File: src/rtl/axi_lite_timer_pkg.sv
// timer_defs: register offsets, response codes, CTRL bits and FSM states shared by the timer block
package timer_defs;
    localparam logic [27:0] TIMER_MTIME    = 28'h00;
    localparam logic [27:0] TIMER_MTIMECMP = 28'h08;
    localparam logic [27:0] TIMER_CTRL     = 28'h10;
    localparam logic [27:0] TIMER_PRESC    = 28'h18;
    localparam logic [2:0] RESP_OKAY   = 3'b000;
    localparam logic [2:0] RESP_SLVERR = 3'b010;
    localparam int CTRL_EN     = 0;
    localparam int CTRL_IRQ_EN = 1;
    typedef enum logic { W_IDLE, W_RESP } wstate_t;
    typedef enum logic { R_IDLE, R_DATA } rstate_t;
endpackage

File: src/rtl/axi_lite_timer_counter.sv
// timer_counter: prescaled 64-bit MTIME, compare register, control bits and registered level interrupt
module timer_counter
    import timer_defs::*;
#(
    parameter int PRESC_W = 16
) (
    input  logic               Clk,
    input  logic               Rst,
    input  logic               we_mtime,
    input  logic               we_cmp,
    input  logic               we_ctrl,
    input  logic               we_presc,
    input  logic [63:0]        mask,
    input  logic [63:0]        wdata,
    output logic [63:0]        mtime,
    output logic [63:0]        mtimecmp,
    output logic [1:0]         ctrl,
    output logic [PRESC_W-1:0] presc,
    output logic               irq
);
    logic [PRESC_W-1:0] pcnt;
    logic               tick;

    assign tick = ctrl[CTRL_EN] && pcnt == presc;

    // a software MTIME write takes priority over a same-cycle tick
    always_ff @(posedge Clk) begin
        if (!Rst) begin
            mtime    <= '0;
            mtimecmp <= '1;
            ctrl     <= '0;
            presc    <= '0;
            pcnt     <= '0;
            irq      <= 1'b0;
        end else begin
            mtime    <= we_mtime ? (mtime & ~mask) | (wdata & mask) : tick ? mtime + 64'd1 : mtime;
            mtimecmp <= we_cmp ? (mtimecmp & ~mask) | (wdata & mask) : mtimecmp;
            ctrl     <= we_ctrl ? (ctrl & ~mask[1:0]) | (wdata[1:0] & mask[1:0]) : ctrl;
            presc    <= we_presc ? (presc & ~mask[PRESC_W-1:0]) | (wdata[PRESC_W-1:0] & mask[PRESC_W-1:0]) : presc;
            pcnt     <= we_presc || tick ? '0 : ctrl[CTRL_EN] ? pcnt + PRESC_W'(1) : pcnt;
            irq      <= ctrl[CTRL_IRQ_EN] && mtime >= mtimecmp;
        end
    end
endmodule

File: src/rtl/axi_lite_timer.sv
// axi_lite_timer: AXI4-Lite front end with independent write/read FSMs around timer_counter.
// All return-channel outputs are zero unless this block is actively responding.
module axi_lite_timer
    import timer_defs::*;
#(
    parameter int ADDR_W  = 64,
    parameter int DATA_W  = 64,
    parameter int PRESC_W = 16
) (
    input  logic              Clk,
    input  logic              Rst,
    input  logic              AWVALID,
    input  logic [ADDR_W-1:0] AWADDR,
    input  logic [2:0]        AWPROT,
    output logic              AWREADY,
    input  logic              WVALID,
    input  logic [DATA_W-1:0] WDATA,
    input  logic [3:0]        WSTRB,
    output logic              WREADY,
    input  logic              BREADY,
    output logic              BVALID,
    output logic [2:0]        BRESP,
    input  logic              ARVALID,
    input  logic [ADDR_W-1:0] ARADDR,
    input  logic [2:0]        ARPROT,
    output logic              ARREADY,
    output logic              RVALID,
    output logic [DATA_W-1:0] RDATA,
    output logic [2:0]        RRESP,
    input  logic              RREADY,
    output logic              TimerIrq
);
    logic [DATA_W-1:0]  mask, rd_val, rdata;
    logic [63:0]        mtime, mtimecmp;
    logic [1:0]         ctrl;
    logic [PRESC_W-1:0] presc;
    logic [2:0]         bresp, rresp, rd_resp;
    logic [3:0]         wsel, rsel;
    logic               aw_hs, ar_hs, prot_unused;
    wstate_t            wstate, wstate_n;
    rstate_t            rstate, rstate_n;

    assign prot_unused = ^{AWPROT, ARPROT};

    assign wsel = {AWADDR == ADDR_W'(TIMER_PRESC), AWADDR == ADDR_W'(TIMER_CTRL),
                   AWADDR == ADDR_W'(TIMER_MTIMECMP), AWADDR == ADDR_W'(TIMER_MTIME)};
    assign rsel = {ARADDR == ADDR_W'(TIMER_PRESC), ARADDR == ADDR_W'(TIMER_CTRL),
                   ARADDR == ADDR_W'(TIMER_MTIMECMP), ARADDR == ADDR_W'(TIMER_MTIME)};

    for (genvar i = 0; i < 4; i++) begin : g_lane
        assign mask[i*(DATA_W/4) +: DATA_W/4] = {(DATA_W/4){WSTRB[i]}};
    end

    assign rd_val  = rsel[0] ? mtime : rsel[1] ? mtimecmp : rsel[2] ? DATA_W'(ctrl) :
                     rsel[3] ? DATA_W'(presc) : '0;
    assign rd_resp = |rsel ? RESP_OKAY : RESP_SLVERR;

    always_comb begin
        aw_hs    = Rst && wstate == W_IDLE && AWVALID && WVALID;
        ar_hs    = Rst && rstate == R_IDLE && ARVALID;
        AWREADY  = aw_hs;
        WREADY   = aw_hs;
        ARREADY  = ar_hs;
        BVALID   = wstate == W_RESP;
        BRESP    = BVALID ? bresp : RESP_OKAY;
        RVALID   = rstate == R_DATA;
        RDATA    = RVALID ? rdata : '0;
        RRESP    = RVALID ? rresp : RESP_OKAY;
        wstate_n = aw_hs ? W_RESP : BVALID && BREADY ? W_IDLE : wstate;
        rstate_n = ar_hs ? R_DATA : RVALID && RREADY ? R_IDLE : rstate;
    end

    always_ff @(posedge Clk) begin
        if (!Rst) begin
            wstate <= W_IDLE;
            rstate <= R_IDLE;
            bresp  <= RESP_OKAY;
            rresp  <= RESP_OKAY;
            rdata  <= '0;
        end else begin
            wstate <= wstate_n;
            rstate <= rstate_n;
            bresp  <= aw_hs ? (|wsel ? RESP_OKAY : RESP_SLVERR) : bresp;
            rresp  <= ar_hs ? rd_resp : rresp;
            rdata  <= ar_hs ? rd_val : rdata;
        end
    end

    timer_counter #(.PRESC_W(PRESC_W)) u_counter (
        .Clk      (Clk),
        .Rst      (Rst),
        .we_mtime (aw_hs && wsel[0]),
        .we_cmp   (aw_hs && wsel[1]),
        .we_ctrl  (aw_hs && wsel[2]),
        .we_presc (aw_hs && wsel[3]),
        .mask     (mask),
        .wdata    (WDATA),
        .mtime    (mtime),
        .mtimecmp (mtimecmp),
        .ctrl     (ctrl),
        .presc    (presc),
        .irq      (TimerIrq)
    );
endmodule
File: config.mk
export PLATFORM = asap7
export DESIGN_NAME = axi_lite_timer
export DESIGN_NICKNAME = d
export VERILOG_FILES = /design/src/rtl/axi_lite_timer_pkg.sv /design/src/rtl/axi_lite_timer_counter.sv /design/src/rtl/axi_lite_timer.sv
export SDC_FILE = /design/constraint.sdc
export NUM_CORES = 1
export LEC_CHECK = 0
export BUFFER_PORTS_ARGS = -buffer_cell BUFx4_ASAP7_75t_R
export CORE_MARGIN = 0.75
export CORE_UTILIZATION = 55
export CORNER = TC
export CTS_CLUSTER_SIZE = 28
export DETAILED_ROUTE_END_ITERATION = 7
export MAX_ROUTING_LAYER = M5
export PLACE_DENSITY = 0.8
export SKIP_LAST_GASP = 1
export SLEW_MARGIN = 25
export SYNTH_ARGS = -nofsm -noshare
export SYNTH_HDL_FRONTEND = slang
export SYNTH_SLANG_ARGS = --single-unit
File: constraint.sdc
# times in ps, capacitances in fF
create_clock -name Clk -period 750 [get_ports Clk]
set_input_delay 150 -clock Clk [delete_from_list [all_inputs] [get_ports Clk]]
set_output_delay 150 -clock Clk [all_outputs]
set_load 5 [all_outputs]
==> results_tabular.tex, run 1 <==
\begin{tabular}{lr}
\hline
Metric & Value \\
\hline
\multicolumn{2}{l}{\textbf{Worst setup path}} \\
Largest stage delay on the critical path & 132 ps \\
CP max-delay cell & DFFHQNx3\_ASAP7\_75t\_R \\
Required @ worst endpoint & 600 ps \\
Startpoint types & flop \\
Crit Reg-Reg Endpoint & u\_counter.mtime[58]\$\_SDFFE\_PN0P\_ \\
Reg2reg path depth & 7 \\
Worst reg2reg startpoint & u\_counter.mtime[0]\$\_SDFFE\_PN0P\_ \\
Arr. time, crit path & 394 ps \\
Kind of end point of the critical path & output pin \\
Start-to-end type of the worst setup path & reg2out \\
Setup slack on the worst flop-to-flop path & around 250 ps \\
Critical path, cell by cell & AND2x2, NAND2x1, INVx2, BUFx4 \\
Biggest fanout along the worst timing path & between 40 and 50 \\
Number of buffer and inverter stages on the critical path & 2 \\
CP top delay family & flip-flops \\
\multicolumn{2}{l}{\textbf{STA}} \\
Final setup violation count & 0 \\
Slew Limit Fails & 0 \\
Clock Skew & roughly 12 ps \\
RSZ-0062 raised after global routing & no \\
Final critical-path setup slack & 206 ps \\
Fmax & $\sim$1800 MHz \\
Worst slew margin & 0.375 \\
Period minus WS final & 544 ps \\
Total Neg Setup Slack & 0 ps \\
Final Hold Vio Count & 0 \\
Worst-margin pin slew & 200 ps \\
Final critical-path share of the clock period & 0.726 \\
\multicolumn{2}{l}{\textbf{Drt}} \\
Post-detailed-route wirelength per cell & roughly 2.5 um \\
Via Count & 16700 \\
Remaining design rule violation count & 0 \\
First-pass detailed-route iteration total & 6 \\
Sum of routed wire length over all layers & $\sim$5000 um \\
Routed Antenna Nets & 0 \\
Detailed router's first-iteration violation count & 588 \\
Number of vias per cell & 8.35 \\
\multicolumn{2}{l}{\textbf{CTS}} \\
Insertion delay to the later sink of the worst-skew pair & 106 ps \\
Post-cts gate resize count & 0 \\
Clock root buffer master & BUFx4\_ASAP7\_75t\_R \\
Clock buffer count from CTS & 28 \\
Number of levels the H-tree was split into & 1 \\
Post-CTS setup buffer count & 0 \\
Clock tree from TritonCTS & built \\
CTS clock-pin slew for the worst setup and hold paths & 17 ps \\
Hold-fix buffer count after cts & 0 \\
CTS Sinks & 231 \\
Bufs on Longest Clock Path & 3 \\
\multicolumn{2}{l}{\textbf{Synthesis}} \\
Main flop type after synthesis & DFFHQNx1\_ASAP7\_75t\_R \\
Post-synthesis cell type count & 42 \\
Sequential-to-total area share from yosys stat & 0.328 \\
Proportion of synthesized flip-flops having asynchronous set or reset & 0 \\
Mapped Avg Cell Area & around 0.13 um\^{}2 \\
Number of warnings reported in the yosys synthesis log & 1 \\
Post-synthesis sequential element count & roughly 230 \\
Synthesized instance count & 1630 \\
Cell area after synthesis & 205 um\^{}2 \\
\multicolumn{2}{l}{\textbf{Job}} \\
Max-capacitance violation count & 0 \\
\multicolumn{2}{l}{\textbf{Power and ir drop}} \\
Peak supply drop & 1140 uV \\
Reported net switching power & 167 uW \\
Internal portion of total power & 596 uW \\
Share of power burned in combinational logic & 0.078 \\
Cell Pwr Density & around 3200 nW/um\^{}2 \\
Leakage power & roughly 0.25 uW \\
Clock power frac & 0.437 \\
Total design power & 763 uW \\
Fraction of power spent switching nets & 0.219 \\
Seq pwr share & 0.485 \\
\multicolumn{2}{l}{\textbf{Floorplanning}} \\
Number of rows created at floorplan & slightly above 70 \\
Die area & 434 um\^{}2 \\
Core Footprint & 370 um\^{}2 \\
Number of top-level pins & 285 \\
Horizontal die dimension & 20.8 um \\
Initial standard-cell utilization of the core & 0.556 \\
Die Height & 20.8 um \\
\multicolumn{2}{l}{\textbf{Placement}} \\
Total cell area at the placement stage & around 230 um\^{}2 \\
Port Buffers & 274 \\
RD Place Congestion & between 0.6 and 0.7 \\
Half-perimeter wire length of the detailed placement result & approximately 3700 um \\
Worst Setup Slack post-DPL & about 120 ps \\
\multicolumn{2}{l}{\textbf{Min path}} \\
Hold depth & 1 \\
Source of the worst hold timing path & rdata[0]\$\_SDFFE\_PN0P\_ \\
Type of the most critical hold path & reg2reg \\
Hold Path Sink & rdata[0]\$\_SDFFE\_PN0P\_ \\
\multicolumn{2}{l}{\textbf{Final layout}} \\
Area added between synthesis and finish & 16.1\% \\
Post-Layout Inst Area & 239 um\^{}2 \\
Fraction of layout cells with a size suffix above 1 & 0.410 \\
Core Util, Final & 0.646 \\
Antenna diodes & 0 \\
Net count of the finished layout & 2042 \\
\multicolumn{2}{l}{\textbf{Global routing}} \\
GR Util All Layers & 0.175 \\
Number of global-route vias before repair & 15500 \\
First-pass GRT wire length & 7740 um \\
Pin count of the biggest net entering global routing & between 80 and 90 \\
GRT overflow & 0 \\
\multicolumn{2}{l}{\textbf{Run status}} \\
Run status & finished clean \\
\hline
\end{tabular}
==> area by class of cell <==
type	count	area [um^2]
clock buffers	52	7.98
fillers	1992	131
inverters	98	4.33
multi-input cells	1179	125
flip-flops and latches	231	67.4
well taps	142	4.14
tie cells	4	0.175
repair buffers	291	29.9
==> registers in the layout (all words and copies together) (netlist names) <==
register / count
rdata: 64
u_counter.mtime: 64
u_counter.mtimecmp: 64
u_counter.pcnt: 16
u_counter.presc: 16
u_counter.ctrl: 2
BVALID: 1
RVALID: 1
bresp: 1
rresp: 1
u_counter.irq: 1
==> kinds of logic (layout without fill, tap and decap cells) <==
kind of cell | Yosys count | in the layout | share of synthesized area
AOI/OAI and AO/OA | 484 | 484 | 0.276
and+or+nand+nor | 623 | 623 | 0.277
DFF | 231 | 231 | 0.328
other | 1 | 4 | 0.000213
buffers and inverters | 219 | 441 | 0.0648
xor gates and xnor gates | 57 | 57 | 0.0445
adders and majority gates | 15 | 15 | 0.00958
==> synth_stat cells, drive strengths merged (17+ instances only) <==
cell type	count	area [um^2]
OR4	66	6.74
AO32	19	2.22
OA222	19	3.32
NOR2	106	9.27
OR3	111	9.71
AO21	112	9.80
XOR2	19	3.05
OA211	65	7.58
AND2	26	2.27
XNOR2	38	6.09
OR2	96	8.40
INV	98	4.29
BUF	121	9.03
AO221	26	3.79
OA22	52	7.58
OA21	75	7.65
OAI21	68	7.93
OR5	21	2.45
DFFHQN	231	67.4
AO22	17	2.23
NAND2	130	11.4
AND3	38	3.32
==> power by group through the flow <==
stage	logic (uW)	clock network [uW]	registers, uW
6_report	59.2	334	370
3_3_place_gp	58.9	0	382
4_1_cts	59.4	334	370
5_1_grt	61.5	346	370
3_5_place_dp	59.4	0	382
2_1_floorplan	25.9	0	380
==> through the flow <==
stage,cells,hold WS [ps]
finish,1997,60.3
global route,1997,63.0
CTS,1997,61.2
detailed placement,1945,60.3
global placement,1943,59.6
floorplan,1633,57.3
==> layer usage <==
layer | share of wire | GRT usage | routed length (um)
M2 | 0.36 | 0.315 | 1800
M3 | 0.48 | 0.271 | 2370
M4 | 0.11 | 0.0290 | 570
M5 | 0.050 | 0.0400 | 248
M6 | 0 | - | 0
M7 | 0 | - | 0
==> cell usage in the layout, fill, tap and decap left out, types with 52 or more instances in the layout <==
cell type,synthesis,layout
NOR2x1_ASAP7_75t_R,106,106
INVx1_ASAP7_75t_R,98,96
AO21x1_ASAP7_75t_R,112,112
BUFx4_ASAP7_75t_R,0,277
OR2x2_ASAP7_75t_R,96,96
OA22x2_ASAP7_75t_R,52,52
OA211x2_ASAP7_75t_R,65,65
DFFHQNx1_ASAP7_75t_R,231,230
OA21x2_ASAP7_75t_R,75,75
OR4x1_ASAP7_75t_R,66,66
NAND2x1_ASAP7_75t_R,129,129
OAI21x1_ASAP7_75t_R,68,68
OR3x1_ASAP7_75t_R,111,111
==> worst max path at each step <==
stage                        start                          endpoint  depth (start not counted)
2_1_floorplan            AWADDR[5]  u_counter.mtime[30]$_SDFFE_PN0P_                         10
3_3_place_gp             AWADDR[5]  u_counter.mtime[46]$_SDFFE_PN0P_                          9
3_5_place_dp             AWADDR[5]  u_counter.mtime[45]$_SDFFE_PN0P_                          9
4_1_cts        RVALID$_SDFFE_PN0P_                           ARREADY                          4
5_1_grt        RVALID$_SDFFE_PN0P_                           ARREADY                          4
6_report       RVALID$_SDFFE_PN0P_                           ARREADY                          4
No activity file was read; power rests on OpenSTA's default activity.
==> run 2: changes to the inputs <==
--- a/config.mk
+++ b/config.mk
@@ -5,14 +5,15 @@
 export SDC_FILE = /design/constraint.sdc
 export NUM_CORES = 1
 export LEC_CHECK = 0
+export ABC_AREA = 1
 export BUFFER_PORTS_ARGS = -buffer_cell BUFx4_ASAP7_75t_R
 export CORE_MARGIN = 0.75
-export CORE_UTILIZATION = 55
+export CORE_UTILIZATION = 53
 export CORNER = TC
 export CTS_CLUSTER_SIZE = 28
 export DETAILED_ROUTE_END_ITERATION = 7
 export MAX_ROUTING_LAYER = M5
-export PLACE_DENSITY = 0.8
+export PLACE_DENSITY = 0.79
 export SKIP_LAST_GASP = 1
 export SLEW_MARGIN = 25
 export SYNTH_ARGS = -nofsm -noshare
==> constraint.sdc (replaced) <==
# times in ps, capacitances in fF
create_clock -name Clk -period 475 [get_ports Clk]
set_input_delay 95 -clock Clk [delete_from_list [all_inputs] [get_ports Clk]]
set_output_delay 95 -clock Clk [all_outputs]
set_load 5 [all_outputs]
==> results_tabular.tex, run 2 <==
\begin{tabular}{lr}
\hline
Metric & Value \\
\hline
\multicolumn{2}{l}{\textbf{Drt}} \\
Via Count & 18600 (was 16700) \\
Sum of routed wire length over all layers & 5730 um (was 4990 um) \\
Routed length on M2 & 2090 um (was 1800 um) \\
Routed Antenna Nets & 0 (unchanged) \\
Routed length on M3 & 2850 um (was 2370 um) \\
Post-detailed-route wirelength per cell & 2.33 um (was 2.50 um) \\
Detailed router's first-iteration violation count & 307 (was 588) \\
First-pass detailed-route iteration total & 4 (was 6) \\
Remaining design rule violation count & 0 (unchanged) \\
Number of vias per cell & 7.59 (was 8.35) \\
Detailed-routed wire length on M4 & 565 um (was 570 um) \\
\multicolumn{2}{l}{\textbf{Floorplanning}} \\
Horizontal die dimension & 23.1 um (was 20.8 um) \\
Initial standard-cell utilization of the core & 0.537 (was 0.556) \\
Number of top-level pins & 285 (unchanged) \\
Core Footprint & 460 um\^{}2 (was 370 um\^{}2) \\
Number of rows created at floorplan & 79 (was 71) \\
Die Height & 23.1 um (was 20.8 um) \\
Die area & 532 um\^{}2 (was 434 um\^{}2) \\
\multicolumn{2}{l}{\textbf{CTS}} \\
Bufs on Longest Clock Path & 3 (unchanged) \\
CTS clock-pin slew for the worst setup and hold paths & 17 ps (about the same) \\
Post-CTS setup buffer count & 0 (unchanged) \\
Post-cts gate resize count & 0 (unchanged) \\
CTS Sinks & 231 (unchanged) \\
Hold-fix buffer count after cts & 0 (unchanged) \\
Clock tree from TritonCTS & built (unchanged) \\
Clock root buffer master & BUFx8\_ASAP7\_75t\_R (was BUFx4\_ASAP7\_75t\_R) \\
Clock buffer count from CTS & 15 (was 28) \\
Insertion delay to the later sink of the worst-skew pair & 88 ps (was 106 ps) \\
Number of levels the H-tree was split into & 1 (unchanged) \\
\multicolumn{2}{l}{\textbf{STA}} \\
Final setup violation count & 0 (unchanged) \\
Final critical-path share of the clock period & 0.875 \\
Fmax & 2410 MHz \\
Clock Skew & 10.1 ps (was 12.2 ps) \\
Worst slew margin & 0.386 (was 0.375) \\
Worst-margin pin slew & 196 ps (was 200 ps) \\
Period minus WS final & a little over 400 ps \\
Final Hold Vio Count & 0 (unchanged) \\
RSZ-0062 raised after global routing & no (unchanged) \\
Slew Limit Fails & 0 (unchanged) \\
Total Neg Setup Slack & 0 ps (unchanged) \\
\multicolumn{2}{l}{\textbf{Worst setup path}} \\
Startpoint types & flop (unchanged) \\
Kind of end point of the critical path & output pin (unchanged) \\
Start-to-end type of the worst setup path & reg2out (unchanged) \\
Required @ worst endpoint & 380 ps (was 600 ps) \\
Arr. time, crit path & 321 ps (was 394 ps) \\
Biggest fanout along the worst timing path & 27 (was 42) \\
\multicolumn{2}{l}{\textbf{Synthesis}} \\
Main flop type after synthesis & DFFHQNx1\_ASAP7\_75t\_R (unchanged) \\
Synthesized-area fraction occupied by ao, oa, aoi and oai cells & 0.302 (was 0.276) \\
Top-area cell type share of the netlist area & 0.273 (was 0.328) \\
Post-synthesis sequential element count & 231 (unchanged) \\
Simple-Gate Fraction of Synth Area & 0.284 (was 0.277) \\
Post-synth top cells & NOR2x1\_ASAP7\_75t\_R (304), AOI21x1\_ASAP7\_75t\_R (232), DFFHQNx1\_ASAP7\_75t\_R (231) (was DFFHQNx1\_ASAP7\_75t\_R (231), NAND2x1\_ASAP7\_75t\_R (129), BUFx2\_ASAP7\_75t\_R (113)) \\
Largest area contributor in the synthesized netlist & DFFHQNx1\_ASAP7\_75t\_R (unchanged) \\
Number of warnings reported in the yosys synthesis log & 1 (unchanged) \\
Share of synthesized cell area in full adder, half adder and majority cells & 0.0106 (was 0.00958) \\
Sequential-to-total area share from yosys stat & 0.273 (was 0.328) \\
Post-synthesis cell type count & 35 (was 42) \\
Combinational family with the most area after synthesis & compound AO/OA/AOI/OAI gates (was simple AND/OR/NAND/NOR gates) \\
Mapped Avg Cell Area & 0.118 um\^{}2 (was 0.126 um\^{}2) \\
Synthesized instance count & 2088 (was 1630) \\
Ranking of synthesized cells by area & DFFHQNx1\_ASAP7\_75t\_R (27\%), AOI21x1\_ASAP7\_75t\_R (11\%), NOR2x1\_ASAP7\_75t\_R (11\%) (was DFFHQNx1\_ASAP7\_75t\_R (33\%), NAND2x1\_ASAP7\_75t\_R (5.5\%), AO21x1\_ASAP7\_75t\_R (4.8\%)) \\
Fraction of synthesized cell area in xor and xnor cells & 0.0475 (was 0.0445) \\
Cell area after synthesis & 247 um\^{}2 (was 205 um\^{}2) \\
Proportion of synthesized flip-flops having asynchronous set or reset & 0 (unchanged) \\
Most frequent cell after synthesis & NOR2x1\_ASAP7\_75t\_R (was DFFHQNx1\_ASAP7\_75t\_R) \\
\multicolumn{2}{l}{\textbf{Final layout}} \\
Most common cell after layout, fill and taps aside & NOR2x1\_ASAP7\_75t\_R (was BUFx4\_ASAP7\_75t\_R) \\
Most frequent cells in the layout & NOR2x1\_ASAP7\_75t\_R (304), BUFx4\_ASAP7\_75t\_R (274), AOI21x1\_ASAP7\_75t\_R (232) (was BUFx4\_ASAP7\_75t\_R (277), DFFHQNx1\_ASAP7\_75t\_R (230), NAND2x1\_ASAP7\_75t\_R (129)) \\
Biggest registers after layout & rdata: 64 flops, u\_counter.mtime: 64 flops, u\_counter.mtimecmp: 64 flops (unchanged) \\
Antenna diodes & 0 (unchanged) \\
Fraction of layout cells with a size suffix above 1 & 0.259 (was 0.410) \\
Non-filler cells in the finished layout & 2455 (was 1997) \\
Area added between synthesis and finish & 13.2\% (was 16.1\%) \\
Net count of the finished layout & 2498 (was 2042) \\
Number of inserted filler cells in the final layout & 2439 (was 1992) \\
\multicolumn{2}{l}{\textbf{Global routing}} \\
First-pass GRT wire length & 8990 um (was 7740 um) \\
Number of global-route vias before repair & 17800 (was 15500) \\
GRT overflow & 0 (unchanged) \\
GR Util All Layers & 0.167 (was 0.175) \\
Pin count of the biggest net entering global routing & 78 (was 81) \\
\multicolumn{2}{l}{\textbf{Power and ir drop}} \\
Leakage power & 0.267 uW (was 0.248 uW) \\
Reported net switching power & 316 uW (was 167 uW) \\
Peak supply drop & 4200 uV (was 1140 uV) \\
Clock power frac & 0.363 (was 0.437) \\
Internal portion of total power & 903 uW (was 596 uW) \\
Fraction of power spent switching nets & 0.259 (was 0.219) \\
Share of power burned in combinational logic & 0.142 (was 0.078) \\
Cell Pwr Density & 4370 nW/um\^{}2 (was 3200 nW/um\^{}2) \\
Seq pwr share & 0.494 (was 0.485) \\
\multicolumn{2}{l}{\textbf{Job}} \\
Max-capacitance violation count & 0 (unchanged) \\
\multicolumn{2}{l}{\textbf{Run status}} \\
Run status & finished clean (unchanged) \\
\multicolumn{2}{l}{\textbf{Placement}} \\
RD Place Congestion & 0.653 (was 0.661) \\
Port Buffers & 274 (unchanged) \\
Placed Cells incl. Taps & 2429 (was 1945) \\
Half-perimeter wire length of the detailed placement result & 4490 um (was 3670 um) \\
\multicolumn{2}{l}{\textbf{Min path}} \\
Type of the most critical hold path & in2reg (was reg2reg) \\
\hline
\end{tabular}
==> run 2: cell types whose count changed in the layout (fill, tap and decap cells not counted), sizes merged, moves of 26 or more <==
cell | previous run | this run
AOI21 | 12 | 232
OR4 | 66 | 11
OA22 | 52 | 0
NAND3 | 1 | 34
OR2 | 96 | 14
AND3 | 38 | 76
NOR2 | 106 | 309
OA211 | 65 | 1
AO221 | 26 | 0
OR3 | 111 | 72
INV | 98 | 230
OAI21 | 68 | 205
==> run 2: per-stage QoR <==
stage,power [uW],hold slack (ps),area (um^2),utilization,setup slack [ps]
floorplan,720,55.4,247,-,114
global placement,793,57.1,273,0.594,44.1
detailed placement,795,58.0,273,0.594,40.4
CTS,1220,33.7,279,0.606,59.3
global route,1240,32.3,279,0.607,44.9
finish,1220,36.9,279,0.607,59.5
==> run 2: critical path: stages (launching register included) <==
cell	delay [ps]
DFFHQNx3_ASAP7_75t_R	85
BUFx3_ASAP7_75t_R	56
NOR2x1_ASAP7_75t_R	29
BUFx4_ASAP7_75t_R	38
==> run 2: area by class of cell <==
cell class / count / area (um^2) / share of cell area
tie cells: 4 / 0.175 / 0.000627
multi-input cells: 1500 / 159 / 0.570
well taps: 158 / 4.61 / 0.0165
clock buffers: 21 / 5.12 / 0.0183
repair buffers: 310 / 32.2 / 0.115
flip-flops and latches: 231 / 67.4 / 0.241
clock inverters: 4 / 0.612 / 0.00219
inverters: 227 / 10.1 / 0.0361
==> run 2: per-layer routing <==
metal  up-vias  share of wire  track usage
M1        7298              -            -
M2       10000           0.36        0.292
M3        1117           0.50        0.271
M4         195          0.099       0.0289
M5           0          0.039       0.0287
M6           0              0            -
M7           -              0            -
==> run 2: kinds of logic (layout without fill, tap and decap cells) <==
kind of cell,after synthesis,after routing
AND/OR/NAND/NOR,741,741
AO/OA/AOI/OAI,666,666
buffers and inverters,356,562
flip-flops,231,231
XOR/XNOR,73,73
adder cells (fa/ha/maj),20,20
other,1,4
==> run 2: final timing paths <==
kind	from	end	slack, ps	cells after the start
max reg2reg	u_counter.mtime[0]$_SDFFE_PN0P_	u_counter.mtime[63]$_SDFFE_PN0P_	74	10
min	RREADY	RVALID$_SDFFE_PN0P_	37	3
max	RVALID$_SDFFE_PN0P_	RDATA[43]	59	3
min reg2reg	u_counter.mtimecmp[0]$_SDFFE_PN1P_	u_counter.mtimecmp[0]$_SDFFE_PN1P_	58	1
==> run 2: power groups by stage <==
stage                     Clock [uW]  Sequential [uW]  Combinational [uW]
final                            443              603                 173
after global routing             459              603                 180
after CTS                        443              604                 173
after detailed placement           0              622                 173
after global placement             0              622                 172
after floorplan                    0              619                 101
==> run 3: changes to the inputs <==
--- a/config.mk
+++ b/config.mk
@@ -6,14 +6,14 @@
 export NUM_CORES = 1
 export LEC_CHECK = 0
 export ABC_AREA = 1
-export BUFFER_PORTS_ARGS = -buffer_cell BUFx4_ASAP7_75t_R
 export CORE_MARGIN = 0.75
-export CORE_UTILIZATION = 53
+export CORE_UTILIZATION = 55
 export CORNER = TC
 export CTS_CLUSTER_SIZE = 28
 export DETAILED_ROUTE_END_ITERATION = 7
+export DONT_BUFFER_PORTS = 1
 export MAX_ROUTING_LAYER = M5
-export PLACE_DENSITY = 0.79
+export PLACE_DENSITY = 0.73
 export SKIP_LAST_GASP = 1
 export SLEW_MARGIN = 25
 export SYNTH_ARGS = -nofsm -noshare
==> constraint.sdc (replaced) <==
# times in ps, capacitances in fF
create_clock -name Clk -period 437 [get_ports Clk]
set_input_delay 87.4 -clock Clk [delete_from_list [all_inputs] [get_ports Clk]]
set_output_delay 87.4 -clock Clk [all_outputs]
set_load 5 [all_outputs]
==> results_tabular.tex, run 3 (same netlist as run 2, synthesis figures left out) <==
\begin{tabular}{lr}
\hline
Metric & Value \\
\hline
\multicolumn{2}{l}{\textbf{Floorplanning}} \\
Core Footprint & 446 um\^{}2 (was 460 um\^{}2) \\
Die area & 514 um\^{}2 (was 532 um\^{}2) \\
Number of top-level pins & 285 (unchanged) \\
Initial standard-cell utilization of the core & 0.553 (was 0.537) \\
Die Height & 22.7 um (was 23.1 um) \\
Number of rows created at floorplan & 78 (was 79) \\
Horizontal die dimension & 22.7 um (was 23.1 um) \\
\multicolumn{2}{l}{\textbf{Power and ir drop}} \\
Peak supply drop & 3470 uV (was 4200 uV) \\
Leakage power & 0.240 uW (was 0.267 uW) \\
Cell Pwr Density & 5120 nW/um\^{}2 (was 4370 nW/um\^{}2) \\
\multicolumn{2}{l}{\textbf{Global routing}} \\
Pin count of the biggest net entering global routing & 135 (was 78) \\
First-pass GRT wire length & 8800 um (was 8990 um) \\
Number of global-route vias before repair & 16700 (was 17800) \\
GRT overflow & 0 (unchanged) \\
GR Util All Layers & 0.172 (was 0.167) \\
\multicolumn{2}{l}{\textbf{STA}} \\
Fmax & 2430 MHz \\
Final Hold Vio Count & 0 (unchanged) \\
Worst-case hold slack & 5.52 ps (was 36.9 ps) \\
Final setup violation count & 0 (unchanged) \\
Final critical-path share of the clock period & 0.943 \\
Clock Skew & 10.5 ps (was 10.1 ps) \\
Worst-margin pin slew & 207 ps (was 196 ps) \\
Slew Limit Fails & 0 (unchanged) \\
RSZ-0062 raised after global routing & no (unchanged) \\
Worst slew margin & 0.353 (was 0.386) \\
Period minus WS final & 412 ps \\
Total Neg Setup Slack & 0 ps (unchanged) \\
\multicolumn{2}{l}{\textbf{CTS}} \\
CTS Sinks & 231 (unchanged) \\
Clock tree from TritonCTS & built (unchanged) \\
Clock root buffer master & BUFx4\_ASAP7\_75t\_R (was BUFx8\_ASAP7\_75t\_R) \\
CTS clock-pin slew for the worst setup and hold paths & 17 ps (about the same) \\
Number of levels the H-tree was split into & 1 (unchanged) \\
Insertion delay to the later sink of the worst-skew pair & 107 ps (was 88 ps) \\
Clock buffer count from CTS & 29 (was 15) \\
Bufs on Longest Clock Path & 3 (unchanged) \\
\multicolumn{2}{l}{\textbf{Drt}} \\
Routed Antenna Nets & 0 (unchanged) \\
First-pass detailed-route iteration total & 4 (unchanged) \\
Remaining design rule violation count & 0 (unchanged) \\
Number of vias per cell & 7.79 (was 7.59) \\
Post-detailed-route wirelength per cell & 2.46 um (was 2.33 um) \\
Via Count & 18000 (was 18600) \\
Detailed router's first-iteration violation count & 300 (was 307) \\
Sum of routed wire length over all layers & 5700 um (was 5730 um) \\
\multicolumn{2}{l}{\textbf{Worst setup path}} \\
Start-to-end type of the worst setup path & reg2out (unchanged) \\
CP max-delay cell & DFFHQNx3\_ASAP7\_75t\_R (unchanged) \\
Largest stage delay on the critical path & 71 ps (was 85 ps) \\
Number of buffer and inverter stages on the critical path & 1 (was 2) \\
Biggest fanout along the worst timing path & 28 (was 27) \\
Worst reg2reg startpoint & u\_counter.pcnt[12]\$\_SDFFE\_PP0P\_ (was u\_counter.mtime[0]\$\_SDFFE\_PN0P\_) \\
Required @ worst endpoint & 350 ps (was 380 ps) \\
Crit Reg-Reg Endpoint & u\_counter.mtime[23]\$\_SDFFE\_PN0P\_ (was u\_counter.mtime[63]\$\_SDFFE\_PN0P\_) \\
Critical path, cell by cell & BUFx3, NOR2x1 (was BUFx3, NOR2x1, BUFx4) \\
Startpoint types & flop (unchanged) \\
CP top delay family & flip-flops (was buffers and inverters) \\
Arr. time, crit path & 325 ps (was 321 ps) \\
Setup slack on the worst flop-to-flop path & 64 ps (was 74 ps) \\
Kind of end point of the critical path & output pin (unchanged) \\
Reg2reg path depth & 11 (was 10) \\
Number of cells on the critical path & 2 (was 3) \\
\multicolumn{2}{l}{\textbf{Min path}} \\
Hold depth & 3 (unchanged) \\
Type of the most critical hold path & in2reg (unchanged) \\
Source of the worst hold timing path & WDATA[54] (was RREADY) \\
Hold Path Sink & u\_counter.mtime[54]\$\_SDFFE\_PN0P\_ (was RVALID\$\_SDFFE\_PN0P\_) \\
\multicolumn{2}{l}{\textbf{Final layout}} \\
Antenna diodes & 0 (unchanged) \\
Biggest registers after layout & rdata: 64 flops, u\_counter.mtime: 64 flops, u\_counter.mtimecmp: 64 flops (unchanged) \\
Fraction of layout cells with a size suffix above 1 & 0.222 (was 0.259) \\
Net count of the finished layout & 2346 (was 2498) \\
Most frequent cells in the layout & NOR2x1\_ASAP7\_75t\_R (282), AOI21x1\_ASAP7\_75t\_R (232), DFFHQNx1\_ASAP7\_75t\_R (230) (was NOR2x1\_ASAP7\_75t\_R (304), BUFx4\_ASAP7\_75t\_R (274), AOI21x1\_ASAP7\_75t\_R (232)) \\
Area added between synthesis and finish & 6.30\% (was 13.2\%) \\
Most common cell after layout, fill and taps aside & NOR2x1\_ASAP7\_75t\_R (unchanged) \\
Core Util, Final & 0.588 (was 0.607) \\
\multicolumn{2}{l}{\textbf{Run status}} \\
Run status & finished clean (unchanged) \\
\multicolumn{2}{l}{\textbf{Placement}} \\
Half-perimeter wire length of the detailed placement result & 4270 um (was 4490 um) \\
RD Place Congestion & 0.657 (was 0.653) \\
Port Buffers & 0 (was 274) \\
\multicolumn{2}{l}{\textbf{Job}} \\
Max-capacitance violation count & 0 (unchanged) \\
\hline
\end{tabular}
[run 3: per-layer routing]
metal | routed length [um] | GRT usage
M2 | 2140 | 0.313
M3 | 2770 | 0.271
M4 | 582 | 0.0336
M5 | 203 | 0.0255
M6 | 0 | -
M7 | 0 | -
[run 3: final cells by class]
class                      count  area, um^2
clock inverter                 2       0.175
clock buffer                  49        7.32
tap                          156        4.55
multi-input combinational   1500         160
fill                        2354         184
timing repair buffer         144        12.2
sequential                   231        67.4
inverter                     227        10.1
tie                            4       0.175
[run 3: worst max path at each step]
stage,from,end,slack [ps]
3_5_place_dp,AWADDR[62],u_counter.mtime[0]$_SDFFE_PN0P_,46
3_3_place_gp,AWADDR[62],u_counter.mtime[0]$_SDFFE_PN0P_,47
4_1_cts,RVALID$_SDFFE_PN0P_,RDATA[39],-2
6_report,RVALID$_SDFFE_PN0P_,RDATA[31],25
5_1_grt,RVALID$_SDFFE_PN0P_,RDATA[31],7
2_1_floorplan,Rst,u_counter.presc[10]$_SDFFE_PN0P_,84
[run 3: power breakdown]
part	switching, uW	internal (uW)	total (uW)
registers	12.5	644	657
clock network	239	312	551
logic	82.2	52.3	135
[run 3: per-stage QoR]
step | instances | power (uW) | instance area, um^2 | setup WS, ps
2_1_floorplan | 2091 | 783 | 247 | 83.9
3_3_place_gp | 2164 | 784 | 246 | 46.5
4_1_cts | 2285 | 1340 | 259 | -2.16
3_5_place_dp | 2164 | 785 | 246 | 45.7
6_report | 2313 | 1340 | 262 | 25.0
5_1_grt | 2313 | 1380 | 262 | 6.86
[run 3: worst reg2reg max path: cells and delay by family, from the launching register on]
family / cells / stage delay (ps)
flops: 1 / 75
buf+inv: 2 / 73
simple gates: 6 / 130
compound gates: 2 / 31
xor+xnor: 1 / 46
[run 3: repair_timing]
action,CTS,global route
gates resized for setup,0,26
setup buffers,0,2
setup endpoints to repair,6,42
pin swaps,0,6
hold buffers,70,26
cloned,0,0
hold endpoints to repair,116,26
